==> src/rtl/seg_msg_scroller_pkg.sv <==
// seg_msg_scroller_pkg: shared segment codes, mode and state encodings
package seg_msg_scroller_pkg;
  localparam logic [7:0] CH_BLANK = 8'hFF;
  localparam logic [7:0] CH_H = 8'h89;
  localparam logic [7:0] CH_E = 8'h86;
  localparam logic [7:0] CH_L = 8'hC7;
  localparam logic [7:0] CH_O = 8'hC0;
  typedef enum logic {MODE_STEP = 1'b0, MODE_SCROLL = 1'b1} mode_e;
  typedef enum logic {IDLE = 1'b0, RUN = 1'b1} state_e;
endpackage

==> src/rtl/seg_tick_div.sv <==
// seg_tick_div: prescaler counting 0..DIV-1 with clear and step on the last count
module seg_tick_div #(
  parameter int DIV = 4
) (
  input  logic ck,
  input  logic rs,
  input  logic clr,
  output logic step
);
  localparam int CW = DIV > 1 ? $clog2(DIV) : 1;
  logic [CW-1:0] cnt;
  assign step = cnt == CW'(DIV - 1);
  always_ff @(posedge ck or negedge rs)
    if (!rs) cnt <= '0;
    else cnt <= (clr || step) ? '0 : cnt + 1'b1;
endmodule

==> src/rtl/seg_msg_scroller.sv <==
// seg_msg_scroller: plays a message onto a 7-segment window in step or scroll mode
module seg_msg_scroller
  import seg_msg_scroller_pkg::*;
#(
  parameter int MSG_LEN = 5,
  parameter int N_DIG = 4,
  parameter int DIV = 4,
  parameter logic [7:0] BLANK = 8'hFF,
  localparam int PW = $clog2(MSG_LEN + N_DIG + 1)
) (
  input  logic                 ck,
  input  logic                 rs,
  input  logic                 start,
  input  logic                 stop,
  input  logic                 mode,
  input  logic                 loop,
  input  logic [8*MSG_LEN-1:0] msg,
  output logic [8*N_DIG-1:0]   win,
  output logic [PW-1:0]        pos,
  output logic                 busy,
  output logic                 done
);
  state_e state, nxt_state;
  mode_e mode_q, src_mode;
  logic loop_q, idle, step, nxt_done;
  logic [8*MSG_LEN-1:0] msg_q, src_msg;
  logic [PW-1:0] nxt_pos, last;
  logic [8*N_DIG-1:0] nxt_win;
  function automatic logic [8*N_DIG-1:0] frame(input int f, input logic [8*MSG_LEN-1:0] m, input mode_e md);
    frame = {N_DIG{BLANK}};
    for (int d = 0; d < N_DIG; d++)
      if (md == MODE_SCROLL) begin
        if (f + d >= N_DIG && f + d < N_DIG + MSG_LEN) frame[8*d+:8] = m[8*(f+d-N_DIG)+:8];
      end else if (d == 0 && f >= 1) frame[7:0] = m[8*(f-1)+:8];
  endfunction
  seg_tick_div #(.DIV(DIV)) u_div (.ck(ck), .rs(rs), .clr(idle || stop), .step(step));
  assign busy = state == RUN;
  always_comb begin
    idle = state == IDLE;
    src_msg = idle ? msg : msg_q;
    src_mode = idle ? mode_e'(mode) : mode_q;
    last = PW'(src_mode == MODE_SCROLL ? MSG_LEN + N_DIG : MSG_LEN);
    nxt_state = state;
    nxt_pos = pos;
    nxt_done = 1'b0;
    if (stop) begin
      nxt_state = IDLE;
      nxt_pos = '0;
    end else if (idle) begin
      nxt_state = start ? RUN : IDLE;
      nxt_pos = '0;
    end else if (step) begin
      nxt_pos = pos == last ? '0 : pos + 1'b1;
      nxt_state = (pos == last && !loop_q) ? IDLE : RUN;
      nxt_done = pos == last && !loop_q;
    end
    nxt_win = nxt_state == RUN ? frame(int'(nxt_pos), src_msg, src_mode) : {N_DIG{BLANK}};
  end
  always_ff @(posedge ck or negedge rs)
    if (!rs) begin
      state <= IDLE;
      pos <= '0;
      win <= {N_DIG{BLANK}};
      done <= 1'b0;
      msg_q <= '0;
      mode_q <= MODE_STEP;
      loop_q <= 1'b0;
    end else begin
      state <= nxt_state;
      pos <= nxt_pos;
      win <= nxt_win;
      done <= nxt_done;
      if (idle && start && !stop) begin
        msg_q <= msg;
        mode_q <= mode_e'(mode);
        loop_q <= loop;
      end
    end
endmodule

==> config.mk <==
export PLATFORM = ihp-sg13g2
export DESIGN_NAME = seg_msg_scroller
export DESIGN_NICKNAME = d
export VERILOG_FILES = /design/src/rtl/seg_msg_scroller_pkg.sv /design/src/rtl/seg_tick_div.sv /design/src/rtl/seg_msg_scroller.sv
export SDC_FILE = /design/constraint.sdc
export NUM_CORES = 1
export LEC_CHECK = 0
export CORE_ASPECT_RATIO = 0.5
export CORE_UTILIZATION = 30
export DETAILED_ROUTE_END_ITERATION = 16
export DONT_BUFFER_PORTS = 1
export GPL_ROUTABILITY_DRIVEN = 0
export GPL_TIMING_DRIVEN = 0
export MAX_ROUTING_LAYER = Metal4
export PLACE_DENSITY_LB_ADDON = 0.12
export SYNTH_ARGS = -nofsm -noshare
export SYNTH_HDL_FRONTEND = slang
export SYNTH_SLANG_ARGS = --single-unit
==> constraint.sdc <==
create_clock -name ck -period 2.1 [get_ports ck]
set_input_delay 0.105 -clock ck [delete_from_list [all_inputs] [get_ports ck]]
set_output_delay 0.105 -clock ck [all_outputs]
set_load 0.1 [all_outputs]
# After elaboration in Yosys (flattened, before gate mapping)
# Index checks and enable logic that the tools add are counted.
# W data, S select, Z words.
[word_totals] regBits=82 output_inout_bits=38 elab_cells=72 input_bits=46
[op_classes] shifts=5 addsub=10 n_mux=26 n_reduce_logical=11 bitwise_logic=1 eq_ne=2 order_cmp=9
[ops] cell="$shiftx A40 B9 Y8" n=3
[ops] cell="$ge A32 B4 Y1 const B" n=3
[ops] cell="$lt A32 B5 Y1 const B" n=3
[ops] cell="$shiftx A40 B8 Y8" n=2
[ops] cell="$mux W8" n=9
[ops] cell="$mux W40" n=1
[ops] cell="$mux W32" n=1
[ops] cell="$mux W4" n=5
[ops] cell="$sub A5 B3 Y6 const B" n=3
[ops] cell="$add A4 B2 Y5 const B" n=2
[ops] cell="$mux W1" n=9
[ops] cell="$logic_and A1 B1 Y1" n=7
[ops] cell="$add A4 B1 Y5 const B" n=1
[ops] cell="$sub A4 B1 Y5 const B" n=1
[ops] cell="$sub A4 B3 Y5 const B" n=1
[ops] cell="$add A4 B1 Y4 const B" n=1
[ops] cell="$eq A4 B4 Y1" n=1
[ops] cell="$ge A4 B1 Y1 const B" n=1
[ops] cell="$ge A4 B3 Y1 const B" n=1
[ops] cell="$lt A4 B4 Y1 const B" n=1
[ops] cell="$add A2 B1 Y2 const B" n=1
[ops] cell="$eq A2 B2 Y1 const B" n=1
[ops] cell="$logic_not A1 Y1" n=2
[ops] cell="$logic_or A1 B1 Y1" n=2
[ops] cell="other kinds (2)" n=2

# Logic depth before layout (Yosys ltp)
# Gate-level depths: netlist of the first run.
[depth] word_depth=13 ltp_mapped=11 depth_no_buf=8

# Modules after synthesis
# From an unflattened synthesis of the first run, not the netlist that was laid out.
[hier_totals] cells_unflattened=545 hier_area_um2=9171.1
[by_module_without_submodules] mod="seg_msg_scroller" area_per_inst_um2=9035.1 seq_area_each_um2=3919.1 cells_per_inst=539 n_inst=1
[by_module_without_submodules] mod="seg_tick_div" area_per_inst_um2=136.1 seq_area_each_um2=98.0 cells_per_inst=6 n_inst=1

# Worst setup path after synthesis of the first run
# No wires, ideal clock.
[synth_timing] path_type="reg-to-reg" from="register state (netlist: busy)" to="register win[0]" setup_ps=125 t_arrival_ps=1817 path_buffers=3 required_ps=1975 stages_incl_launch_ff=11 synth_period_minus_slack_ps=1943 path_slack_ps=157 path_cell_list="dfrbpq_1 > buf_8 > mux2_2 > buf_8 > mux2_1 > a221oi_1 > buf_2 > and2_1 > mux2_1 > nor4_1 > o21ai_1"
[synth_via] elab_chain_len=12 elab_cells_between_ends=25 classes_between="add/sub (2); order compare (3); eq/ne (1); shift (2); mux (15); reduce/logical (2)"
[synth_lines] element="from (decl)" line_no="seg_msg_scroller.sv:23" source="state_e state, nxt_state;"
[synth_lines] element="from (signal assigned)" line_no="seg_msg_scroller.sv:69" source="state <= nxt_state;"
[synth_lines] element="$mux W1" line_no="seg_msg_scroller.sv:41" source="src_mode = idle ? mode_e'(mode) : mode_q;"
[synth_lines] element="$mux W4" line_no="seg_msg_scroller.sv:42" source="last = PW'(src_mode == MODE_SCROLL ? MSG_LEN + N_DIG : MSG_LEN);"
[synth_lines] element="$eq A4 B4 Y1" line_no="seg_msg_scroller.sv:53, seg_msg_scroller.sv:54"
[synth_lines] element="$mux W4" line_no="seg_msg_scroller.sv:53" source="nxt_pos = pos == last ? '0 : pos + 1'b1;"
[synth_lines] element="$mux W4" line_no="seg_msg_scroller.sv:52" source="end else if (step) begin"
[synth_lines] element="$mux W4" line_no="seg_msg_scroller.sv:49" source="end else if (idle) begin"
[synth_lines] element="$mux W4" line_no="seg_msg_scroller.sv:46" source="if (stop) begin"
[synth_lines] element="$sub A4 B1 Y5, or another cell as far along" line_no="seg_msg_scroller.sv:34" source="end else if (d == 0 && f >= 1) frame[7:0] = m[8*(f-1)+:8];"
[synth_lines] element="$shiftx A40 B8 Y8, or another cell as far along" line_no="seg_msg_scroller.sv:34"
[synth_lines] element="$mux W8 (on tied branches)" line_no="seg_msg_scroller.sv:34, seg_msg_scroller.sv:33"
[synth_lines] element="$mux W8" line_no="seg_msg_scroller.sv:32" source="if (md == MODE_SCROLL) begin"
[synth_lines] element="$mux W32 *" line_no="seg_msg_scroller.sv:57" source="nxt_win = nxt_state == RUN ? frame(int'(nxt_pos), src_msg, src_mode) : {N_DIG{BLANK}};"
[synth_lines] element="to (signal assigned)" line_no="seg_msg_scroller.sv:63" source="win <= {N_DIG{BLANK}};"
[synth_lines] element="to (signal assigned)" line_no="seg_msg_scroller.sv:71" source="win <= nxt_win;"
[synth_lines] element="to (decl)" line_no="seg_msg_scroller.sv:18" source="output logic [8*N_DIG-1:0] win,"
# Every way passes the cells marked *; elsewhere a longest branch is shown, timed or not.
# A chain may end at the register's enable or synchronous reset.

# Worst setup path after layout of the first run
[layout_timing] from="register state (netlist: busy)" to="register win[18]"
[layout_via] elab_chain_len=13 elab_cells_between_ends=22 classes_between="add/sub (2); order compare (2); eq/ne (1); shift (1); mux (14); reduce/logical (2)"
[layout_lines] element="$mux W1" line_no="seg_msg_scroller.sv:41"
[layout_lines] element="$mux W4" line_no="seg_msg_scroller.sv:42"
[layout_lines] element="$eq A4 B4 Y1" line_no="seg_msg_scroller.sv:53, seg_msg_scroller.sv:54"
[layout_lines] element="$mux W4" line_no="seg_msg_scroller.sv:53"
[layout_lines] element="$mux W4" line_no="seg_msg_scroller.sv:52"
[layout_lines] element="$mux W4" line_no="seg_msg_scroller.sv:49"
[layout_lines] element="$mux W4" line_no="seg_msg_scroller.sv:46"
[layout_lines] element="$add A4 B2 Y5" line_no="seg_msg_scroller.sv:33" source="if (f + d >= N_DIG && f + d < N_DIG + MSG_LEN) frame[8*d+:8] = m[8*(f+d-N_DIG)+:8];"
[layout_lines] element="$sub A5 B3 Y6, or another cell as far along" line_no="seg_msg_scroller.sv:33"
[layout_lines] element="$shiftx A40 B9 Y8 / $logic_and A1 B1 Y1 (equally long branches)" line_no="seg_msg_scroller.sv:33"
[layout_lines] element="$mux W8" line_no="seg_msg_scroller.sv:33"
[layout_lines] element="$mux W8" line_no="seg_msg_scroller.sv:32"
[layout_lines] element="$mux W32 *" line_no="seg_msg_scroller.sv:57"
# Marked as above.

==> results of run 1 <==
[power groups by stage]
stage	Combinational, uW	Clock [uW]	Sequential (uW)
2_1_floorplan	373	0	2410
3_3_place_gp	489	0	2470
3_5_place_dp	506	0	2470
4_1_cts	597	1770	2450
5_1_grt	677	1820	2470
6_report	624	1730	2460
[tightest hold or removal path, delay by kind of cell]
kind | cells | cell delay [ns]
AOI/OAI and AO/OA | 2 | 0.15
and+or+nand+nor | 1 | 0.04
[through the flow]
stage | std cells | instance area, sq um | util | TNS, ns
after detailed placement | 643 | 9839 | 0.3130 | -23.18
after floorplan | 607 | 9578 | - | 0
after global placement | 607 | 9578 | 0.3047 | -3.765
final | 753 | 11920 | 0.3792 | 0
after global routing | 753 | 11920 | 0.3792 | -0.3592
after CTS | 736 | 11670 | 0.3713 | 0
[synth_stat cells]
master    count
dfrbpq_1     82
mux2_1       73
o21ai_1      54
inv_1        46
nand2_1      38
nand3_1      38
nor2_1       33
buf_1        29
a221oi_1     27
a21oi_1      26
nand2b_1     21
nor2b_1      20
a22oi_1      14
and2_1       14
a21o_1       11
nor3_1       11
buf_2         9
buf_4         9
nor4_1        8
and4_1        6
nand4_1       6
and3_1        5
nand2_2       5
nor2_2        5
buf_8         3
xnor2_1       3
a21oi_2       2
nor4_2        2
a21o_2        1
inv_2         1
mux2_2        1
nor3_2        1
or2_1         1
or4_1         1
xor2_1        1
[layer usage]
metal | vias to the layer above | share of wire | wire length, microns
Metal1 | 2488 | - | -
Metal2 | 2438 | 0.47 | 14190
Metal3 | 96 | 0.51 | 15510
Metal4 | 0 | 0.025 | 756
Metal5 | - | 0 | 0
[path summary, 6_finish.rpt]
| check | start | end | slack (ns) | cells past startpoint |
|---|---|---|---|---|
| hold reg to reg | msg_q[35]$_DFFE_PN0P_ | msg_q[35]$_DFFE_PN0P_ | 0.32 | 1 |
| hold / removal | msg[4] | win[20]$_DFF_PN1_ | 0.04 | 3 |
| max in group asynchronous | rs | msg_q[26]$_DFFE_PN0P_ | 1.11 | 3 |
| min in group asynchronous | rs | msg_q[4]$_DFFE_PN0P_ | 0.39 | 1 |
| setup reg to reg | busy$_DFF_PN0_ | win[18]$_DFF_PN1_ | 0.03 | 13 |
| setup / recovery | busy$_DFF_PN0_ | win[18]$_DFF_PN1_ | 0.03 | 13 |
[registers in the layout, indices dropped and copies added, names as in the netlist]
name and flops:
mode_q 1, busy 1, msg_q 40, pos 4, done 1, loop_q 1, u_div.cnt 2, win 32
[cell families (layout without fill, tap and decap cells)]
kind of cell              count (synthesis)  count (layout)  share of synthesized area
AOI/OAI and AO/OA                       135             135                     0.1517
buffers and inverters                    97             243                    0.07843
xor gates and xnor gates                  4               4                   0.006062
and+or+nand+nor                         215             215                     0.2040
DFF                                      82              82                     0.4194
muxes                                    74              74                     0.1404
[what timing repair did]
item	in CTS	in global routing
hold endpoints to repair	70	1
gates resized for setup	30	23
setup buffers	16	5
pin swaps	15	15
hold buffers	46	1
endpoints found under the setup margin	62	50
[final cells by class]
class	instances	area, sq um	share of cell area
Multi-Input combinational cell	428	4873	0.4089
Sequential cell	82	4026	0.3378
Clock buffer	17	749.3	0.06287
Clock inverter	14	76.20	0.006394
Timing Repair Buffer	115	1422	0.1193
Inverter	47	261.3	0.02192
Buffer	50	509.8	0.04278
==> results_dict.tcl, run 1 <==
set metrics [dict create \
    wirelength_mm 30.45 \
    synthToLayoutAreaGrowth_pct 24.44 \
    metal3_usage 0.1603 \
    synth_cells 607 \
    cts_root_buf "buf_8" \
    crit_chain "buf_8, buf_16, mux2_2, buf_8, buf_4, o21ai_1, a21o_2, buf_8, nor2_2, o21ai_1, nand2_2, buf_4, nor4_2" \
    grt_util_metal4 0 \
    drive_gt1_frac 0.1315 \
    nWellTaps 0 \
    rsz0062_at_grt "yes" \
    synth_cell_types 35 \
    fin_crit_sh 0.9862 \
    setup_viol 0 \
    use_metal2 0.1867 \
    grt_pass1_wl_mm 43.76 \
    portBuffers 0 \
    ant_nets 0 \
    seqPwrFrac 0.511 \
    required_ns 2.22 \
    finalPower_uw 4811 \
    cp_common_cell "buf_8" \
    cp.arrival_ns 2.20 \
    hold_viol_final 0 \
    fillers 2027 \
    max_stage_delay_ns 0.34 \
    firstDrtPassIters 5 \
    synth-seq-cells 82 \
    layout_commonest_cell "dfrbpq_1" \
    coreArea_sq_um 31430 \
    syn_area_per_cell_sq_um 15.78 \
    io_pins 84 \
    diodes 0 \
    path_buf_inv 6 \
    clkPwrFrac 0.360 \
    grt_max_degree 28 \
    finalMaxSlewViolations 0 \
    start_util 0.3047 \
    dieArea_sq_um 46420 \
    synth-warning-count 1 \
    nets 787 \
    antenna_found_initial 0 \
    clockBufferDepth 2 \
    worst_pin_slew_ns 0.4277 \
    power_switching_uw 1003 \
    grt_pass1_vias 5471 \
    swShare 0.2085 \
    grt.busiest_layer "Metal2" \
    grt-ovfl-total 0 \
    yosysTopAreaCell "dfrbpq_1" \
    p_int_uw 3806 \
    powerDensity_nw_per_um2 403.6 \
    fin_crit_ns 2.071 \
    cpMaxStageDelayCell "dfrbpq_2" \
    yosys-top-cells-area "dfrbpq_1, mux2_1, o21ai_1" \
    cts.htree.levels 4 \
    status "complete, but fails checks" \
    power_frac_comb 0.130 \
    fin_worst_skew_ns 0.009434 \
    path_max_fanout 8 \
    crit_type "flip-flop to flip-flop" \
    drc 0 \
    maxSlewHeadroom 0.8294 \
    max_freq_mhz 482.8 \
    crit_path_start_kind "flip-flop" \
    cts.sinks 82 \
    clkLatencyLatePin_ns 0.30 \
    track_usage 0.1192 \
    wire_per_inst_microns 40.44 \
    die_x_microns 287.7 \
    numCtsBuffers 17 \
    rows 33 \
    end_kind "flip-flop" \
    vdd_drop_max_uv 6893 \
    netlist.area_leader.share 0.4194 \
    cp_top_family "buffers and inverters" \
    seq_area_frac_synth 0.4194 \
    drt-vias-per-instance 6.669 \
    dp_hpwl_mm 22.52 \
    hold_class "input port to flip-flop" \
    cts_tree "built" \
    die_h_microns 161.4 \
    post-place-ws_ns -0.7008 \
    num_vias 5022 \
    max_cap_viol_count 0 \
    final_cell_mix "dfrbpq_1, mux2_1, buf_1" \
    syn_area_sq_um 9578 \
    violations "max-fanout violations" \
    synth_nets 653 \
    drt_iter0_drc 317 \
    leakagePower_uw 1.289 \
    holdWs_ns 0.03733 \
    clkTransAtPathRegs_ns 0.03 \
    drv_fanout 1 \
    setup_slack_ns 0.02893 \
]
Note: power is estimated with default switching activity, not from simulation.
==> run 2, diff against run 1 <==
--- a/config.mk
+++ b/config.mk
@@ -13,6 +13,7 @@
 export GPL_TIMING_DRIVEN = 0
 export MAX_ROUTING_LAYER = Metal4
 export PLACE_DENSITY_LB_ADDON = 0.12
+export SKIP_LAST_GASP = 1
 export SYNTH_ARGS = -nofsm -noshare
 export SYNTH_HDL_FRONTEND = slang
 export SYNTH_SLANG_ARGS = --single-unit
==> constraint.sdc (replaced) <==
create_clock -name ck -period 2.4 [get_ports ck]
set_input_delay 0.12 -clock ck [delete_from_list [all_inputs] [get_ports ck]]
set_output_delay 0.12 -clock ck [all_outputs]
set_load 0.1 [all_outputs]
==> run 2 against run 1 <==
  * The flow finishes with violations (negative hold slack, max-fanout violations)
  * Sequential cell count stayed put
  * Via count hardly changed
  * First-iteration DRC count is 6.9% higher
  * Core utilization is 1.1 points lower
  * Final cell count is 2.4% lower
==> results_dict.tcl, run 2 (synthesis results as in run 1) <==
set metrics [dict create \
    cts.sinks 82 \
    layout.cells.non_filler 735 \
    grt_pass1_wl_mm 43.24 \
    hold_viol_final 21 \
    die_x_microns 287.7 \
    num_vias 5024 \
    r2r_slack_ns 0.07 \
    swShare 0.2075 \
    r2r_start "busy$_DFF_PN0_" \
    reg_top3 "msg_q (40), win (32), pos (4)" \
    maxSlewHeadroom 0.7973 \
    wire_per_inst_microns 41.58 \
    portBuffers 0 \
    start_util 0.3047 \
    io_pins 84 \
    drt_iter0_drc 339 \
    cts.htree.levels 4 \
    drv_fanout 3 \
    power_frac_comb 0.125 \
    layout_commonest_cell "dfrbpq_1" \
    seqPwrFrac 0.514 \
    fin_crit_ns 2.329 \
    fillers 2048 \
    clockBufferDepth 2 \
    regMostFlops "msg_q" \
    max_cap_viol_count 0 \
    rsz0062_at_grt "yes" \
    clkLatencyLatePin_ns 0.30 \
    worst_pin_slew_ns 0.5081 \
    drt-vias-per-instance 6.835 \
    crit_type "flip-flop to flip-flop" \
    cts_tree "built" \
    coreArea_sq_um 31430 \
    post-place-ws_ns -0.4008 \
    antenna_found_initial 0 \
    hold_class "input port to asynchronous set/reset pin" \
    nets 769 \
    track_usage 0.1176 \
    numCtsBuffers 17 \
    die_h_microns 161.4 \
    powerDensity_nw_per_um2 361.7 \
    ant_nets 0 \
    final_cell_mix "dfrbpq_1, mux2_1, buf_1" \
    drive_gt1_frac 0.09252 \
    status "complete, but fails checks" \
    fin_crit_sh 0.9703 \
    dpl.cell_count 643 \
    required_ns 2.54 \
    drc 0 \
    setup_slack_ns 0.07139 \
    max_freq_mhz 429.4 \
    end_kind "flip-flop" \
    diodes 0 \
    wirelength_mm 30.56 \
    vdd_drop_max_uv 6239 \
    cts_root_buf "buf_8" \
    r2r_end "win[16]$_DFF_PN1_" \
    holdWs_ns -0.05887 \
    finalPower_uw 4186 \
    grt_max_degree 50 \
    reg2regPathDepth 13 \
    rows 33 \
    path_max_fanout 8 \
    cp.arrival_ns 2.47 \
    setup_viol 0 \
    synthToLayoutAreaGrowth_pct 20.84 \
    grt_pass1_vias 5381 \
    power_switching_uw 868.7 \
    nWellTaps 0 \
    grt-ovfl-total 0 \
    clkPwrFrac 0.361 \
    largest_register_ffs 40 \
    violations "negative hold slack, max-fanout violations" \
    firstDrtPassIters 4 \
    leakagePower_uw 1.302 \
    finalMaxSlewViolations 0 \
    dieArea_sq_um 46420 \
    dp_hpwl_mm 22.52 \
    crit_path_start_kind "flip-flop" \
    clkTransAtPathRegs_ns 0.03 \
    fin_worst_skew_ns 0.008855 \
    p_int_uw 3316 \
]
-- run 2: final cells by class --
class                           instances  area, sq um  share of cell area
Clock buffer                           17        749.3             0.06474
Clock inverter                         14        76.20            0.006584
Buffer                                 50        493.5             0.04264
Multi-Input combinational cell        428         4815              0.4161
Sequential cell                        82         4024              0.3477
Timing Repair Buffer                   97         1158              0.1000
Inverter                               47        257.6             0.02226
-- run 2: critical path, stage by stage, from the launching register on --
cell	delay, ns
dfrbpq_2	0.34
buf_8	0.14
buf_2	0.14
mux2_2	0.22
buf_8	0.09
buf_1	0.15
o21ai_1	0.16
a21o_2	0.16
buf_8	0.08
nor2_2	0.07
o21ai_1	0.24
nand2_2	0.08
buf_4	0.11
nor4_2	0.19
-- run 2: worst max-delay path by stage --
stage	to	start	slack, ns	cells after the start
floorplan	win[0]$_DFF_PN1_	busy$_DFF_PN0_	0.46	10
global placement	win[16]$_DFF_PN1_	busy$_DFF_PN0_	0.11	10
detailed placement	win[19]$_DFF_PN1_	busy$_DFF_PN0_	-0.40	12
CTS	win[18]$_DFF_PN1_	busy$_DFF_PN0_	0.001	12
global route	win[4]$_DFF_PN1_	busy$_DFF_PN0_	-0.03	12
finish	win[16]$_DFF_PN1_	busy$_DFF_PN0_	0.07	13
-- run 2: per-stage QoR --
| stage | setup TNS [ns] | instance area, sq um | util |
|---|---|---|---|
| 2_1_floorplan | 0 | 9578 | - |
| 3_3_place_gp | 0 | 9578 | 0.3047 |
| 3_5_place_dp | -8.347 | 9839 | 0.3130 |
| 6_report | 0 | 11570 | 0.3682 |
| 4_1_cts | 0 | 11420 | 0.3632 |
| 5_1_grt | -0.05605 | 11570 | 0.3682 |
-- run 2: power by group through the flow --
| stage | Combinational, uW | Sequential (uW) | Clock, uW |
|---|---|---|---|
| floorplan | 327 | 2110 | 0 |
| global placement | 428 | 2160 | 0 |
| detailed placement | 442 | 2160 | 0 |
| CTS | 500 | 2150 | 1550 |
| global route | 567 | 2160 | 1590 |
| finish | 523 | 2150 | 1510 |
-- run 2: routing by layer --
layer	track usage	wire length, microns	up-vias
Metal3	0.1569	15670	136
Metal4	0	857	0
Metal2	0.1858	14040	2444
Metal1	-	-	2444
Metal5	-	0	-
-- run 2: timing repair --
item / CTS / global route
pin swaps: 4 / 3
gates resized for setup: 4 / 7
setup endpoints to repair: 30 / 26
endpoints found under the hold margin: 58 / 11
cloned: 0 / 0
setup buffers: 3 / 4
hold buffers: 44 / 4
==> run 3, diff against run 2 <==
--- a/config.mk
+++ b/config.mk
@@ -6,7 +6,9 @@
 export NUM_CORES = 1
 export LEC_CHECK = 0
 export CORE_ASPECT_RATIO = 0.5
+export CORE_MARGIN = 20
 export CORE_UTILIZATION = 30
+export CTS_BUF_LIST = sg13g2_buf_4 sg13g2_buf_8
 export DETAILED_ROUTE_END_ITERATION = 16
 export DONT_BUFFER_PORTS = 1
 export GPL_ROUTABILITY_DRIVEN = 0
==> run 3 against run 2 <==
  * The flow still finishes with violations (negative hold slack, max-fanout violations)
  * First-iteration DRC count down 17%
  * Setup slack improved by 0.064 ns
  * Hold slack improved by 0.054 ns
  * Combinational power decreased by 5.7%
  * Core utilization decreased by 0.59 points
  * Wire length down 3.3%
  * Fmax rose by 2.8%
  * Count of clock-buffer cells in the layout stayed put
  * Critical path type unchanged
  * Critical endpoint unchanged
  * Largest cell class unchanged
  * Largest power group unchanged
==> results_dict.tcl, run 3 (synthesis results as in run 1) <==
set metrics [dict create \
    cts_tree "built" \
    portBuffers 0 \
    cts_root_buf "buf_8" \
    required_ns 2.46 \
    grt_max_degree 83 \
    crit_chain "buf_8, buf_2, mux2_2, buf_8, buf_2, o21ai_1, a21o_2, buf_8, nor2_2, o21ai_1, buf_2, nand2_2, nor4_2" \
    max_freq_mhz 441.6 \
    dpl.cell_count 643 \
    numCtsBuffers 17 \
    cpMaxStageDelayCell "dfrbpq_2" \
    cts.htree.levels 4 \
    finalPower_uw 3603 \
    tns_ns 0 \
    start_util 0.3136 \
    clkTransAtPathRegs_ns 0.03 \
    wirelength_mm 29.57 \
    final_cell_mix "dfrbpq_1, mux2_1, buf_1" \
    maxSlewHeadroom 0.7964 \
    dp_hpwl_mm 22.67 \
    die_x_microns 292.7 \
    fin_crit_sh 0.9436 \
    end_kind "flip-flop" \
    cp.arrival_ns 2.33 \
    post-place-ws_ns -0.3928 \
    drc 0 \
    clockBufferDepth 2 \
    worst_pin_slew_ns 0.5105 \
    power_switching_uw 775.4 \
    ant_nets 0 \
    path_max_fanout 8 \
    max_cap_viol_count 0 \
    setup_viol 0 \
    powerDensity_nw_per_um2 325.6 \
    clkLatencyLatePin_ns 0.24 \
    status "complete, but fails checks" \
    crit_path_start_kind "flip-flop" \
    clkPwrFrac 0.267 \
    leakagePower_uw 1.267 \
    vdd_drop_max_uv 5058 \
    antenna_found_initial 0 \
    setup_slack_ns 0.1353 \
    max_stage_delay_ns 0.34 \
    rows 32 \
    layout.cells.non_filler 721 \
    power_frac_comb 0.137 \
    largest_register_ffs 40 \
    grt_pass1_wl_mm 42.58 \
    holdWs_ns -0.005003 \
    stdcell_area_sq_um 11060 \
    hold_class "input port to asynchronous set/reset pin" \
    fin_worst_skew_ns 0.009081 \
    die_h_microns 166.4 \
    hold_viol_final 2 \
    violations "negative hold slack, max-fanout violations" \
    nets 755 \
    placed_cell_area_sq_um 9839 \
    layout_commonest_cell "dfrbpq_1" \
    firstDrtPassIters 5 \
    num_vias 4975 \
    p_int_uw 2826 \
    coreArea_sq_um 30540 \
    track_usage 0.1105 \
    diodes 0 \
    cts.sinks 82 \
    nWellTaps 0 \
    rsz0062_at_grt "yes" \
    fin_crit_ns 2.265 \
    drt-vias-per-instance 6.900 \
    reg_top3 "msg_q (40), win (32), pos (4)" \
    swShare 0.2152 \
    grt-ovfl-total 0 \
    wire_per_inst_microns 41.01 \
    synthToLayoutAreaGrowth_pct 15.51 \
    grt_pass1_vias 5285 \
    regMostFlops "msg_q" \
    drive_gt1_frac 0.09847 \
    finalMaxSlewViolations 0 \
    io_pins 84 \
    drt_iter0_drc 283 \
    seqPwrFrac 0.596 \
    crit_type "flip-flop to flip-flop" \
    drv_fanout 1 \
    dieArea_sq_um 48690 \
]
## run 3: changes by cell type in the layout (fill, tap and decap cells not counted), sizes merged
cell	previous run	this run
buf	116	109
dlygate4sd3	48	41
## run 3: final cells by class
type	count	area, sq um
flip-flops and latches	82	4024
plain buffers	50	495.3
repair buffers	83	990.7
inverters	47	261.3
clock inverters	14	76.20
clock buffers	17	401.0
multi-input cells	428	4815
fillers	2004	19480
## run 3: layer usage
| metal | GRT usage | routed length (microns) | vias to the layer above |
|---|---|---|---|
| Metal5 | - | 0 | - |
| Metal4 | 0 | 850 | 0 |
| Metal3 | 0.1486 | 15130 | 155 |
| Metal2 | 0.1730 | 13580 | 2398 |
| Metal1 | - | - | 2422 |
## run 3: timing repair
| action | in CTS | in global routing |
|---|---|---|
| gates resized for setup | 5 | 10 |
| endpoints found under the hold margin | 34 | 7 |
| setup buffers | 3 | 3 |
| endpoints found under the setup margin | 32 | 15 |
| pin swaps | 2 | 1 |
| hold buffers | 34 | 7 |
## run 3: metrics by stage
| stage | hold WS (ns) | util |
|---|---|---|
| after floorplan | 0.2156 | - |
| after CTS | 0.0006707 | 0.3571 |
| after global routing | 0.003691 | 0.3623 |
| final | -0.005003 | 0.3623 |
| after global placement | 0.2212 | 0.3136 |
| after detailed placement | 0.2253 | 0.3222 |
## run 3: path summary, 6_finish.rpt
path / depth (start not counted) / end / from / slack, ns
min: 0 / msg_q[0]$_DFFE_PN0P_ / rs / -0.005
max: 13 / win[16]$_DFF_PN1_ / busy$_DFF_PN0_ / 0.14
min reg2reg: 1 / msg_q[36]$_DFFE_PN0P_ / msg_q[36]$_DFFE_PN0P_ / 0.32
max in group asynchronous: 0 / win[4]$_DFF_PN1_ / rs / 2.34
max reg2reg: 13 / win[16]$_DFF_PN1_ / busy$_DFF_PN0_ / 0.14
min in group ck: 1 / msg_q[12]$_DFFE_PN0P_ / msg[12] / 0.03
## run 3: critical path: cells and delay by family (launching register included)
kind / cells / cell delay, ns
flip-flops: 1 / 0.34
AND/OR/NAND/NOR: 3 / 0.42
multiplexers: 1 / 0.23
AO/OA/AOI/OAI: 3 / 0.43
buffers and inverters: 6 / 0.68
## run 3: power by group through the flow
stage          sequential, uW  combinational (uW)  clock [uW]
5_1_grt                  2160                 532        1030
6_report                 2150                 493         961
3_3_place_gp             2160                 426           0
4_1_cts                  2150                 479         971
2_1_floorplan            2110                 327           0
3_5_place_dp             2160                 440           0
